<file path="config.mk">
export PLATFORM = asap7
export DESIGN_NAME = if_fetch_unit_flat
export DESIGN_NICKNAME = d
export VERILOG_FILES = /design/src/rtl/if_fetch_unit_if.sv /design/src/rtl/if_fetch_unit.sv /design/src/flat_wrapper.sv
export SDC_FILE = /design/constraint.sdc
export NUM_CORES = 1
export LEC_CHECK = 0
export BUFFER_PORTS_ARGS = -buffer_cell BUFx4_ASAP7_75t_R
export CORE_UTILIZATION = 55
export CORNER = BC
export CTS_CLUSTER_SIZE = 12
export DETAILED_ROUTE_END_ITERATION = 8
export PLACE_DENSITY = 0.79
export SYNTH_ARGS = -nofsm -noshare
export SYNTH_HDL_FRONTEND = slang
export SYNTH_SLANG_ARGS = --single-unit
</file>
<file path="constraint.sdc">
# times in ps, capacitances in fF
create_clock -name i_clk -period 520 [get_ports i_clk]
set_input_delay 104 -clock i_clk [delete_from_list [all_inputs] [get_ports i_clk]]
set_output_delay 104 -clock i_clk [all_outputs]
set_load 10 [all_outputs]
</file>
<file path="src/rtl/if_fetch_unit_if.sv">
// Instruction-memory request bus between the IF fetch unit (master) and imem (slave).
// A fetch completes on any cycle where imem_req and imem_ready are both high.
interface if_fetch_unit_if;
    logic        imem_req;
    logic [31:0] imem_addr;
    logic        imem_ready;
    logic [31:0] imem_rdata;

    modport master (
        output imem_req,
        output imem_addr,
        input  imem_ready,
        input  imem_rdata
    );

    modport slave (
        input  imem_req,
        input  imem_addr,
        output imem_ready,
        output imem_rdata
    );
endinterface

</file>
<file path="src/rtl/if_fetch_unit.sv">
// IF-stage fetch controller: owns the PC, drives imem, fills IF/ID through a
// 1-entry skid buffer and applies ID redirects after the single delay slot.
module if_fetch_unit #(
    parameter logic [31:0] RESET_PC = 32'h0040_0000
) (
    input  logic                   i_clk,
    input  logic                   i_rst_n,
    input  logic                   i_stall,
    input  logic                   i_is_branch,
    input  logic [31:0]            i_branch_pc,
    if_fetch_unit_if.master        imem,
    output logic                   o_if_id_valid,
    output logic [31:0]            o_if_id_instr,
    output logic [31:0]            o_if_id_pc,
    output logic [31:0]            o_delay_slot_pc
);

    logic        r_run;
    logic [31:0] r_pc;
    logic        r_skid_full;
    logic [31:0] r_skid_instr;
    logic [31:0] r_skid_pc;
    logic        r_pend;
    logic [31:0] r_pend_target;
    logic        r_valid;
    logic [31:0] r_instr;
    logic [31:0] r_idpc;

    logic        w_req;
    logic        w_fire;
    logic        w_accept;

    assign w_req    = r_run & ~r_skid_full;
    assign w_fire   = w_req & imem.imem_ready;
    assign w_accept = r_valid & ~i_stall & i_is_branch;

    assign imem.imem_req  = w_req;
    assign imem.imem_addr = r_pc;

    assign o_if_id_valid   = r_valid;
    assign o_if_id_instr   = r_instr;
    assign o_if_id_pc      = r_idpc;
    assign o_delay_slot_pc = r_idpc + 32'd4;

    // IF/ID register and skid buffer
    always_ff @(posedge i_clk or negedge i_rst_n) begin
        if (!i_rst_n) begin
            r_run        <= 1'b0;
            r_skid_full  <= 1'b0;
            r_skid_instr <= '0;
            r_skid_pc    <= '0;
            r_valid      <= 1'b0;
            r_instr      <= '0;
            r_idpc       <= '0;
        end else begin
            r_run <= 1'b1;
            if (!i_stall) begin
                if (r_skid_full) begin
                    r_valid     <= 1'b1;
                    r_instr     <= r_skid_instr;
                    r_idpc      <= r_skid_pc;
                    r_skid_full <= 1'b0;
                end else if (w_fire) begin
                    r_valid <= 1'b1;
                    r_instr <= imem.imem_rdata;
                    r_idpc  <= r_pc;
                end else begin
                    r_valid <= 1'b0;
                    r_instr <= '0;
                end
            end else if (w_fire) begin
                r_skid_full  <= 1'b1;
                r_skid_instr <= imem.imem_rdata;
                r_skid_pc    <= r_pc;
            end
        end
    end

    // PC sequencing; a redirect accepted while the delay-slot fetch is still
    // outstanding is parked in r_pend_target until that fetch completes.
    always_ff @(posedge i_clk or negedge i_rst_n) begin
        if (!i_rst_n) begin
            r_pc          <= RESET_PC;
            r_pend        <= 1'b0;
            r_pend_target <= '0;
        end else if (w_fire) begin
            if (r_pend) begin
                r_pc   <= r_pend_target;
                r_pend <= 1'b0;
            end else if (w_accept) begin
                r_pc <= i_branch_pc;
            end else begin
                r_pc <= r_pc + 32'd4;
            end
        end else if (w_accept) begin
            if (!w_req) begin
                r_pc <= i_branch_pc;
            end else begin
                r_pend        <= 1'b1;
                r_pend_target <= i_branch_pc;
            end
        end
    end

    a_single_pending: assert property (
        @(posedge i_clk) disable iff (!i_rst_n) !(w_accept && r_pend)
    );

endmodule

</file>
<file path="src/flat_wrapper.sv">
// flat-port wrapper written by rule: the top's interface ports become plain ports
module if_fetch_unit_flat 
#(
    parameter logic [31:0] RESET_PC = 32'h0040_0000
)
  (i_clk, i_rst_n, i_stall, i_is_branch, i_branch_pc, o_if_id_valid, o_if_id_instr, o_if_id_pc, o_delay_slot_pc, imem_imem_req, imem_imem_addr, imem_imem_ready, imem_imem_rdata);
  if_fetch_unit_if imem_i ();
  input  logic i_clk;
  input  logic i_rst_n;
  input  logic i_stall;
  input  logic i_is_branch;
  input  logic [31:0] i_branch_pc;
  output logic o_if_id_valid;
  output logic [31:0] o_if_id_instr;
  output logic [31:0] o_if_id_pc;
  output logic [31:0] o_delay_slot_pc;
  output wire logic [$bits(imem_i.imem_req)-1:0] imem_imem_req;
  output wire logic [$bits(imem_i.imem_addr)-1:0] imem_imem_addr;
  input wire logic [$bits(imem_i.imem_ready)-1:0] imem_imem_ready;
  input wire logic [$bits(imem_i.imem_rdata)-1:0] imem_imem_rdata;
  assign imem_imem_req = imem_i.imem_req;
  assign imem_imem_addr = imem_i.imem_addr;
  assign imem_i.imem_ready = imem_imem_ready;
  assign imem_i.imem_rdata = imem_imem_rdata;
  if_fetch_unit #(.RESET_PC(RESET_PC)) u_core (.i_clk(i_clk), .i_rst_n(i_rst_n), .i_stall(i_stall), .i_is_branch(i_is_branch), .i_branch_pc(i_branch_pc), .imem(imem_i), .o_if_id_valid(o_if_id_valid), .o_if_id_instr(o_if_id_instr), .o_if_id_pc(o_if_id_pc), .o_delay_slot_pc(o_delay_slot_pc));
endmodule
</file>
======== Word level (Yosys, flattened, before mapping) ========
Cells that the tools add are included.
Widths: inputs -> output; s select.
operators by class
  add/subtract/negate cells ............... 2
  equality and inequality tests ........... 2
  muxes and demuxes ....................... 16
  bitwise gates (word level) .............. 7
  reductions and logical operators ........ 8
operators by type and width
  kind                   count
  $mux 32                9
  $add 32x3->32 const B  2
  $reduce_and 2->1       4
  $mux 1                 7
  $reduce_bool 2->1      3
  $and 1x1->1            4
  $not 1->1              3
  $reduce_and 3->1       1
  $ne 2x1->1 const B     1
  $ne 2x2->1 const B     1
storage, ports and cells
  register bits ........................... 196
  input port bits ......................... 69
  output and inout port bits .............. 130
  logic and storage cells ................. 45

======== Logic depth before layout (Yosys ltp) ========
Gate-level depths: netlist of run 1.
  depth in word-level cells ............... 6
  depth in mapped cells ................... 8
  gate-level depth less buffers ........... 6

======== Least setup slack after synthesis of run 1 ========
OpenSTA, ideal clock, no wires.
  path type ............................... register to output
  from .................................... register u_core.r_idpc[2] (netlist: u_core.o_if_id_pc[2])
  to ...................................... output o_delay_slot_pc[28]
  data arrival time ....................... 276.3 ps
  data required time ...................... 416.0 ps
  slack ................................... 139.7 ps
  cell stages (with the launch flop) ...... 7
  path buffers ............................ 1
  cell sequence ........................... DFFASRHQNx1 OR5x2 OR5x2 OR3x1 BUFx6f OR4x1 XNOR2x1
on the way
  longest elaborated chain between the ends .. 1
RTL lines
  element                   line                 RTL
  start: declaration        if_fetch_unit.sv:27  logic [31:0] r_idpc;
  start signal: assignment  if_fetch_unit.sv:61  r_idpc <= r_skid_pc;
  start signal: assignment  if_fetch_unit.sv:66  r_idpc <= r_pc;
  $add 32x3->32             if_fetch_unit.sv:43  assign o_delay_slot_pc = r_idpc + 32'd4;
  end: declaration          flat_wrapper.sv:16   output logic [31:0] o_delay_slot_pc;
Every way passes these cells.

======== Worst setup path after layout of run 1 ========
Ends and elaborated chain as after synthesis.

==> impl_metrics.yaml, run 1 <==
clock_tree:
  cts_post_setup_buffers_inserted: 0
  clock_sinks: 196
  cts_hold_buf: 0
  cts_max_level: 4
  numCtsBuffers: 17
  root_buffer: "BUFx4"
  clk_latency_ps: 66
  clock_path_buffers: 2
  cts_tree: "built"
  cts_resized: 0
  clk_pin_slew_ps: 15
timing:
  relSlewSlack_pct: 20.74
  tightest_slew_ps: 253.6
  setup_viol: 0
  timing.final.crit_period_ps: 436.6
  drv_slew: 0
  skew_ps: 5.395
  finalHoldViolations: 0
  finalCritPeriodShare_pct: 83.97
  max_freq_mhz: 2290
  rsz0062_at_grt: "no"
  fin_tns_setup_ps: 0
yosys:
  ys_ff_latch: 196
  synth_ff_type: "DFFASRHQNx1"
  syn_area_sq_um: 160.3
  synthArstFlopShare_pct: 100.0
  yosysMostFrequentCell: "DFFASRHQNx1"
  synth_top_area_share_pct: 46.35
  yosysTopAreaCell: "DFFASRHQNx1"
  synthCells: 1108
  synth.distinct_cells: 42
  ys_seq_area_share_pct: 46.35
  ys_top_cells_by_count: "DFFASRHQNx1 (196), INVx1 (155), AO21x1 (120), BUFx2 (82), OA21x2 (78)"
  synth_area_leaders: "DFFASRHQNx1 (46%), AO21x1 (6.5%), OA21x2 (5.0%), INVx1 (4.2%), AOI211x1 (3.9%)"
  yosys_warnings: 1
  postSynthAreaPerCell_sq_um: 0.1447
critical_path:
  critPathMostFrequentCell: "OR5x2"
  cp_max_fo: 7
  endpoint: "o_delay_slot_pc[28]"
  worstSetupPathType: "flip-flop to output port"
  cp-start-kind: "flip-flop"
  crit_family: "simple AND/OR/NAND/NOR gates"
  reg2reg_from: "u_core.r_skid_full"
  slowest_delay_ps: 53
  worstPathRequired_ps: 416
  cp.depth: 6
  r2r_end: "u_core.r_skid_instr[31]"
  critPathCaptureType: "output port"
  r2r_cells: 6
  slowest_stage: "DFFASRHQNx1"
  cp.arrival_ps: 333
  critPathLaunch: "u_core.o_if_id_pc[2]"
  path_cells: "OR5x2, OR5x2, OR3x1, OR4x1, XNOR2x1, BUFx4"
  cp_num_buf_inv: 1
  r2r_slack_ps: 205
min_path:
  hold_path.class: "input port to async pin"
placement:
  gp_congestion: 0.5808
  hpwl_mm: 2.491
  io_buffers: 198
layout:
  fin_util_pct: 68.09
  syn_to_final_growth_pct: 20.95
  antenna_cells: 0
  drive_gt1_share_pct: 29.86
  nets: 1513
global_route:
  grt_max_degree: 75
  grt_pass1_vias: 10830
  grt_use_m3_pct: 23.20
  grt.overflow.total: 0
  top_usage_layer: "M2"
  grt_pass1_wl_mm: 5.645
  grtUsagem4_pct: 3.613
  use_m2_pct: 28.94
  grt.total_usage_pct: 12.01
die:
  fp.dieH_um: 19.07
  coreArea_sq_um: 284.7
  start_util_pct: 56.29
  die_x_um: 19.07
  num_rows: 62
  pin_count: 199
  die-area_sq_um: 363.7
pwr:
  cellPowerDensity_nw_per_um2: 12190
  leakage_uw: 0.08907
  switching_share_pct: 43.25
  ir_drop_v: 0.004348
  p_int_uw: 1341
  pwr-share-clk_pct: 19.4
  total_power_uw: 2364
  combPwrFrac_pct: 44.5
  seqPwrFrac_pct: 36.1
  p_sw_uw: 1022
drt:
  dr.pass1.iters: 4
  drt-total-wl_mm: 3.585
  drt_iter0_drc: 462
  remaining_drc_errors: 0
  wl_per_cell_um: 2.268
  via_per_inst: 7.619
  via_count: 12050
  antenna_left: 0
flow_run:
  cap_violations: 0
outcome:
  status: "finished clean"
-- layout make-up --
cell class | instances | area (sq um)
multi-input cells | 668 | 72.73
clock inverters | 13 | 2.872
well taps | 124 | 3.616
inverters | 155 | 6.780
clock buffers | 19 | 3.616
repair buffers | 209 | 21.35
fillers | 1461 | 90.88
tie cells | 197 | 8.617
flip-flops and latches | 196 | 74.30
-- per-stage QoR --
step | instance area (sq um) | hold slack, ps | cells | setup slack [ps]
floorplan | 168.9 | 40.72 | 1304 | 139.7
global route | 193.9 | 40.03 | 1581 | 73.29
global placement | 187.4 | 44.92 | 1549 | 156.3
finish | 193.9 | 40.28 | 1581 | 83.38
CTS | 193.9 | 44.82 | 1581 | 83.68
detailed placement | 187.4 | 44.57 | 1549 | 154.7
-- cells in the final DEF (no fill, tap or decap), types with 3 or more instances in the layout --
cell type    count
OA22x2           3
XNOR2x2         19
OR3x2            3
INVx1          155
CKINVDCx8        3
AO221x1         40
BUFx3            8
BUFx10          16
AOI22x1          9
BUFx4          199
XNOR2x1          6
NOR2x1          55
OR2x4            3
OR4x1           35
AOI221x1         5
OR5x1            5
OR3x1           29
DFFASRHQNx1    196
OAI21x1         22
AOI21x1          7
TIEHIx1        197
AO21x1         119
AND3x1          30
NAND2x1         45
INVx5            4
NOR3x1           4
AND4x1           6
AO32x1          11
OA21x2          78
AND2x2          47
OA211x2         13
AOI211x1        36
OAI22x1          8
BUFx6f           3
OR2x2           13
-- state kept, by name (all words and copies together), names as in the netlist --
register	flops
u_core.r_skid_instr	32
u_core.imem.imem_addr	32
u_core.o_if_id_instr	32
u_core.o_if_id_pc	32
u_core.o_if_id_valid	1
u_core.r_pend_target	32
u_core.r_skid_pc	32
u_core.r_pend	1
u_core.r_skid_full	1
u_core.r_run	1
-- layer usage --
layer  vias up  wire length [um]  part of all wire, %
M1        4283                 -                    -
M2        6564              1230                   34
M3        1048              1704                   48
M4         149               504                   14
M5           2               144                  4.0
M6           0                 1                0.028
M7           -                 0                    0
-- cells by family after synthesis --
kind of cell / count (synthesis) / share of synthesized area (%)
xor gates and xnor gates: 27 / 2.756
buffers and inverters: 243 / 8.341
DFF: 196 / 46.35
other: 1 / 0.02729
and+or+nand+nor: 281 / 16.14
AOI/OAI and AO/OA: 360 / 26.39
-- power by group through the flow --
stage               sequential [uW]  combinational, uW  clock [uW]
CTS                             851               1050         459
global route                    862               1080         477
global placement                861               1040           0
detailed placement              862               1050           0
finish                          853               1050         459
floorplan                       825                827           0
-- worst min path at each step --
| stage | from | endpoint | slack (ps) | cells after the start |
|---|---|---|---|---|
| 2_1_floorplan | u_core.o_if_id_valid | u_core.o_if_id_valid | 41 | 1 |
| 3_3_place_gp | u_core.imem.imem_addr[0] | u_core.imem.imem_addr[0] | 45 | 1 |
| 3_5_place_dp | u_core.imem.imem_addr[0] | u_core.imem.imem_addr[0] | 45 | 1 |
| 4_1_cts | u_core.imem.imem_addr[0] | u_core.imem.imem_addr[0] | 45 | 1 |
| 5_1_grt | i_rst_n | u_core.r_skid_pc[26] | 40 | 1 |
| 6_report | i_rst_n | u_core.r_skid_pc[26] | 40 | 1 |
Note: power is estimated with default switching activity, not from simulation.
==> run 2: changes to the inputs <==
--- a/config.mk
+++ b/config.mk
@@ -5,8 +5,9 @@
 export SDC_FILE = /design/constraint.sdc
 export NUM_CORES = 1
 export LEC_CHECK = 0
+export ABC_AREA = 1
 export BUFFER_PORTS_ARGS = -buffer_cell BUFx4_ASAP7_75t_R
-export CORE_UTILIZATION = 55
+export CORE_UTILIZATION = 53
 export CORNER = BC
 export CTS_CLUSTER_SIZE = 12
 export DETAILED_ROUTE_END_ITERATION = 8
==> constraint.sdc (replaced) <==
# times in ps, capacitances in fF
create_clock -name i_clk -period 380 [get_ports i_clk]
set_input_delay 76 -clock i_clk [delete_from_list [all_inputs] [get_ports i_clk]]
set_output_delay 76 -clock i_clk [all_outputs]
set_load 10 [all_outputs]
==> impl_metrics.yaml, run 2 <==
clock_tree:
  cts_max_level: 4
  numCtsBuffers: 17
  cts_tree: "built"
  clock_path_buffers: 2
  clk_pin_slew_ps: 18
  root_buffer: "BUFx4"
  cts_resized: 0
  clock_sinks: 196
  clk_latency_ps: 68
yosys:
  yosys_warnings: 1
  yosysTopAreaCell: "DFFASRHQNx1"
  synth_ff_type: "DFFASRHQNx1"
  synthCells: 1191
  syn_area_sq_um: 166.9
  synth.distinct_cells: 30
  ys_seq_area_share_pct: 44.51
  synthArstFlopShare_pct: 100.0
  synth_area_leaders: "DFFASRHQNx1 (45%), AO21x1 (8.0%), NAND2x1 (7.2%), NOR2x1 (7.0%), OA21x2 (4.6%)"
  ys_top_cells_by_count: "DFFASRHQNx1 (196), AO21x1 (153), NAND2x1 (138), NOR2x1 (133), INVx1 (129)"
  postSynthAreaPerCell_sq_um: 0.1402
  ys_ff_latch: 196
  synth_top_area_share_pct: 44.51
  yosysMostFrequentCell: "DFFASRHQNx1"
global_route:
  use_m2_pct: 26.50
  grt_pass1_wl_mm: 5.558
  grt_use_m3_pct: 21.96
  grtUsagem4_pct: 2.691
  grt_max_degree: 92
  grt_pass1_vias: 10880
  grt.overflow.total: 0
  grt.total_usage_pct: 11.01
  top_usage_layer: "M2"
layout:
  n_fill_cell: 1681
  final_cell_mix: "BUFx4 (199), TIEHIx1 (197), DFFASRHQNx1 (196)"
  antenna_cells: 0
  nets: 1626
  syn_to_final_growth_pct: 21.83
  final_common_cell: "BUFx4"
  drive_gt1_share_pct: 28.94
pwr:
  leakage_uw: 0.1004
  p_int_uw: 1864
  pwr-share-clk_pct: 20.1
  cellPowerDensity_nw_per_um2: 16350
  ir_drop_v: 0.004571
  switching_share_pct: 43.96
  combPwrFrac_pct: 46.6
  p_sw_uw: 1462
  seqPwrFrac_pct: 33.3
placement:
  gp_congestion: 0.5711
  io_buffers: 198
  hpwl_mm: 2.622
drt:
  wl_per_cell_um: 2.076
  drt-total-wl_mm: 3.527
  remaining_drc_errors: 0
  via_count: 12030
  via_per_inst: 7.080
  dr.pass1.iters: 4
  drt_iter0_drc: 206
  antenna_left: 0
die:
  pin_count: 199
  die-area_sq_um: 389.9
  num_rows: 65
  fp.dieH_um: 19.75
  start_util_pct: 53.71
  coreArea_sq_um: 310.8
  die_x_um: 19.75
timing:
  setup_viol: 0
  timing.final.crit_period_ps: 369.0
  finalHoldViolations: 0
  drv_slew: 0
  max_freq_mhz: 2710
  skew_ps: 7.939
  fin_tns_setup_ps: 0
  relSlewSlack_pct: 22.66
  rsz0062_at_grt: "no"
  finalCritPeriodShare_pct: 97.11
  tightest_slew_ps: 247.5
  hold_ws_ps: 26.45
critical_path:
  r2r_slack_ps: 87
  cp_max_fo: 5
  r2r_cells: 8
  cp.arrival_ps: 293
  r2r_end: "u_core.imem.imem_addr[1]"
  worstPathRequired_ps: 304
  cp-start-kind: "flip-flop"
  critPathLaunch: "u_core.o_if_id_pc[3]"
  worstSetupPathType: "flip-flop to output port"
  reg2reg_from: "u_core.r_run"
  critPathCaptureType: "output port"
  endpoint: "o_delay_slot_pc[17]"
flow_run:
  cap_violations: 0
outcome:
  status: "finished clean"
min_path:
  hold_path.class: "input port to flip-flop"
## run 2: cell types whose count changed in the layout (fill, tap and decap cells not counted), moves of 18 or more
cell,before,now
AO221x1,40,0
NOR2x1,55,132
AO21x1,119,153
AOI21x1,7,35
INVx1,155,129
OA211x2,13,38
OR4x1,35,0
OAI21x1,22,44
OR3x1,29,0
XNOR2x2,19,1
AOI211x1,36,1
NAND2x1,45,138
XOR2x2,2,27
## run 2: worst min path at each step
stage                                          end  slack [ps]  depth (start not counted)                      from
after floorplan           u_core.o_if_id_instr[25]          38                          1  u_core.o_if_id_instr[25]
after global placement    u_core.o_if_id_instr[18]          39                          1  u_core.o_if_id_instr[18]
after detailed placement  u_core.o_if_id_instr[17]          39                          1  u_core.o_if_id_instr[17]
after CTS                 u_core.r_pend_target[14]          25                          2           i_branch_pc[14]
after global routing        u_core.r_skid_instr[4]          24                          2        imem_imem_rdata[4]
final                       u_core.r_skid_instr[3]          26                          2        imem_imem_rdata[3]
## run 2: worst max-delay path: stages, from the launching register on
cell,delay [ps]
DFFASRHQNx1,53
NOR2x2,17
NAND2x2,18
NOR2x2,16
AND2x4,21
NAND2x1,21
NOR2x1,18
NAND2x1,11
XOR2x2,25
BUFx4,24
## run 2: power by group through the flow
stage               Sequential (uW)  Combinational (uW)  Clock (uW)
finish                         1110                1550         668
detailed placement             1130                1540           0
floorplan                      1110                1190           0
CTS                            1110                1550         670
global route                   1120                1600         693
global placement               1120                1530           0
## run 2: kinds of logic (layout without fill, tap and decap cells)
logic type | count (synthesis) | after routing | share of synthesized area [%]
simple gates | 369 | 369 | 20.49
compound gates | 389 | 389 | 25.10
other cells | 1 | 197 | 0.02620
xor+xnor | 28 | 28 | 2.690
buf+inv | 208 | 390 | 7.188
flops | 196 | 196 | 44.51
## run 2: layer usage
layer	vias up	routed length, um
M1	4442	-
M2	6644	1271
M3	792	1704
M4	151	401
M5	0	149
M6	0	0
M7	-	0
## run 2: layout make-up
cell class	instances	area, sq um	area share, %
clock buffers	20	4.068	2.000
tie cells	197	8.617	4.237
well taps	130	3.791	1.864
repair buffers	225	22.98	11.30
inverters	134	5.978	2.939
clock inverters	11	3.003	1.477
flip-flops and latches	196	74.30	36.53
multi-input cells	786	80.66	39.66
## run 2: what timing repair did
item	4_1_cts	5_1_grt
endpoints found under the setup margin	0	7
hold buffers	0	0
setup buffers	0	4
## run 2: stage by stage
| stage | area [sq um] | cells | worst slack, ps | utilization [%] | total power [uW] |
|---|---|---|---|---|---|
| 2_1_floorplan | 175.5 | 1387 | 54.97 | - | 2292 |
| 3_3_place_gp | 196.0 | 1664 | 62.51 | 63.04 | 2653 |
| 3_5_place_dp | 196.0 | 1664 | 59.19 | 63.04 | 2666 |
| 4_1_cts | 203.0 | 1695 | 6.796 | 65.32 | 3325 |
| 5_1_grt | 203.4 | 1699 | 0.008910 | 65.43 | 3412 |
| 6_report | 203.4 | 1699 | 10.98 | 65.43 | 3326 |
==> run 3: changes to the inputs <==
--- a/config.mk
+++ b/config.mk
@@ -6,12 +6,12 @@
 export NUM_CORES = 1
 export LEC_CHECK = 0
 export ABC_AREA = 1
+export ABC_CLOCK_PERIOD_IN_PS = 380
 export BUFFER_PORTS_ARGS = -buffer_cell BUFx4_ASAP7_75t_R
-export CORE_UTILIZATION = 53
+export CORE_UTILIZATION = 30
 export CORNER = BC
 export CTS_CLUSTER_SIZE = 12
 export DETAILED_ROUTE_END_ITERATION = 8
-export PLACE_DENSITY = 0.79
 export SYNTH_ARGS = -nofsm -noshare
 export SYNTH_HDL_FRONTEND = slang
 export SYNTH_SLANG_ARGS = --single-unit
==> impl_metrics.yaml, run 3 (synthesis gave the netlist of run 2 again) <==
outcome:
  status: "finished clean"
global_route:
  grt_pass1_vias: 11070
  grt_pass1_wl_mm: 6.121
  grt_max_degree: 68
  grt.total_usage_pct: 7.490
  grt.overflow.total: 0
clock_tree:
  clk_pin_slew_ps: 12
  root_buffer: "BUFx8"
  cts_max_level: 4
  clock_path_buffers: 2
  clock_sinks: 196
  numCtsBuffers: 17
  clk_latency_ps: 61
  cts_tree: "built"
critical_path:
  path_cells: "NOR2x2, NAND2x2, NOR2x2, AND2x4, NAND3x1, NOR2x2, AND2x2, NOR2x1, BUFx4"
  worstPathRequired_ps: 304
  slowest_stage: "DFFASRHQNx1"
  cp_max_fo: 7
  slowest_delay_ps: 52
  critPathMostFrequentCell: "NOR2x2"
  worstSetupPathType: "flip-flop to output port"
  cp-start-kind: "flip-flop"
  cp.arrival_ps: 288
  critPathCaptureType: "output port"
layout:
  final_common_cell: "BUFx4"
  n_fill_cell: 2657
  antenna_cells: 0
  syn_to_final_growth_pct: 22.52
  fin_util_pct: 36.98
  nets: 1623
  final_cell_mix: "BUFx4 (198), TIEHIx1 (197), DFFASRHQNx1 (196)"
  drive_gt1_share_pct: 28.91
drt:
  remaining_drc_errors: 0
  antenna_left: 0
  via_per_inst: 6.913
  dr.pass1.iters: 4
  drt_iter0_drc: 331
  drt-total-wl_mm: 4.027
  wl_per_cell_um: 2.313
  via_count: 12040
timing:
  tightest_slew_ps: 257.7
  setup_viol: 0
  finalHoldViolations: 0
  relSlewSlack_pct: 19.46
  fin_tns_setup_ps: 0
  rsz0062_at_grt: "no"
  max_freq_mhz: 2747
  finalCritPeriodShare_pct: 95.80
  skew_ps: 5.136
  timing.final.crit_period_ps: 364.0
  drv_slew: 0
pwr:
  ir_drop_v: 0.004599
  pwr-share-clk_pct: 23.6
  cellPowerDensity_nw_per_um2: 17030
  leakage_uw: 0.1020
  p_sw_uw: 1449
  p_int_uw: 2035
  seqPwrFrac_pct: 31.9
  switching_share_pct: 41.58
  combPwrFrac_pct: 44.5
die:
  start_util_pct: 30.19
  pin_count: 199
  coreArea_sq_um: 553.0
  die-area_sq_um: 654.8
  fp.dieH_um: 25.59
  die_x_um: 25.59
  num_rows: 87
flow_run:
  cap_violations: 0
placement:
  io_buffers: 198
  hpwl_mm: 3.015
  gp_congestion: 0.5754
min_path:
  hold_path.class: "input port to flip-flop"
run 3: final timing paths:
| check | startpoint | to | slack, ps | cells after the start |
|---|---|---|---|---|
| worst max-delay path | u_core.o_if_id_pc[2] | o_delay_slot_pc[27] | 16 | 9 |
| worst min-delay path | imem_imem_rdata[1] | u_core.r_skid_instr[1] | 32 | 2 |
| worst max register to register | u_core.r_skid_full | u_core.imem.imem_addr[1] | 80 | 7 |
| worst min register to register | u_core.o_if_id_instr[14] | u_core.o_if_id_instr[14] | 39 | 1 |
| max in group asynchronous | i_rst_n | u_core.o_if_id_instr[15] | 236 | 2 |
| min in group asynchronous | i_rst_n | u_core.r_pend_target[19] | 38 | 1 |
run 3: routing by layer:
metal | part of all wire (%) | track usage (%) | routed length, um | vias to the layer above
M7 | 0.12 | 0 | 5 | -
M1 | - | - | - | 4437
M3 | 47 | 14.24 | 1874 | 646
M6 | 0 | 0 | 0 | 2
M5 | 5.1 | 2.736 | 204 | 4
M4 | 8.4 | 2.276 | 340 | 170
M2 | 40 | 17.62 | 1602 | 6776
run 3: final cells by class:
cell class              instances  area (sq um)  area share [%]
clock buffers                  28         6.794           3.322
tie cells                     197         8.617           4.213
clock inverters                 4        0.3937          0.1925
flip-flops and latches        196         74.30           36.33
multi-input cells             786         80.71           39.46
inverters                     134         5.978           2.923
well taps                     174         5.074           2.481
repair buffers                222         22.66           11.08
run 3: timing repair:
item	in CTS	in global routing
hold endpoints to repair	0	0
resized for setup	0	1
setup buffers	0	1
setup endpoints to repair	0	4
hold buffers	0	0
run 3: critical path: cells and delay by family, from the launching register on:
| kind | cells | cell delay, ps |
|---|---|---|
| AND/OR/NAND/NOR | 8 | 145 |
| flip-flops | 1 | 52 |
| buffers and inverters | 1 | 25 |
run 3: metrics by stage:
step | hold slack, ps | setup WS (ps) | power (uW) | instances | area, sq um
after detailed placement | 39.44 | 60.06 | 2680 | 1708 | 197.2
after floorplan | 38.28 | 54.97 | 2292 | 1387 | 175.5
after global placement | 39.47 | 59.77 | 2673 | 1708 | 197.2
after global routing | 29.31 | 2.225 | 3593 | 1741 | 204.5
after CTS | 28.86 | 7.253 | 3508 | 1740 | 204.4
final | 32.34 | 15.98 | 3484 | 1741 | 204.5
run 3: power by group through the flow:
stage	clock network, uW	registers [uW]	logic [uW]
floorplan	0	1110	1190
global placement	0	1120	1550
detailed placement	0	1120	1550
CTS	838	1110	1560
global route	863	1120	1610
finish	823	1110	1550
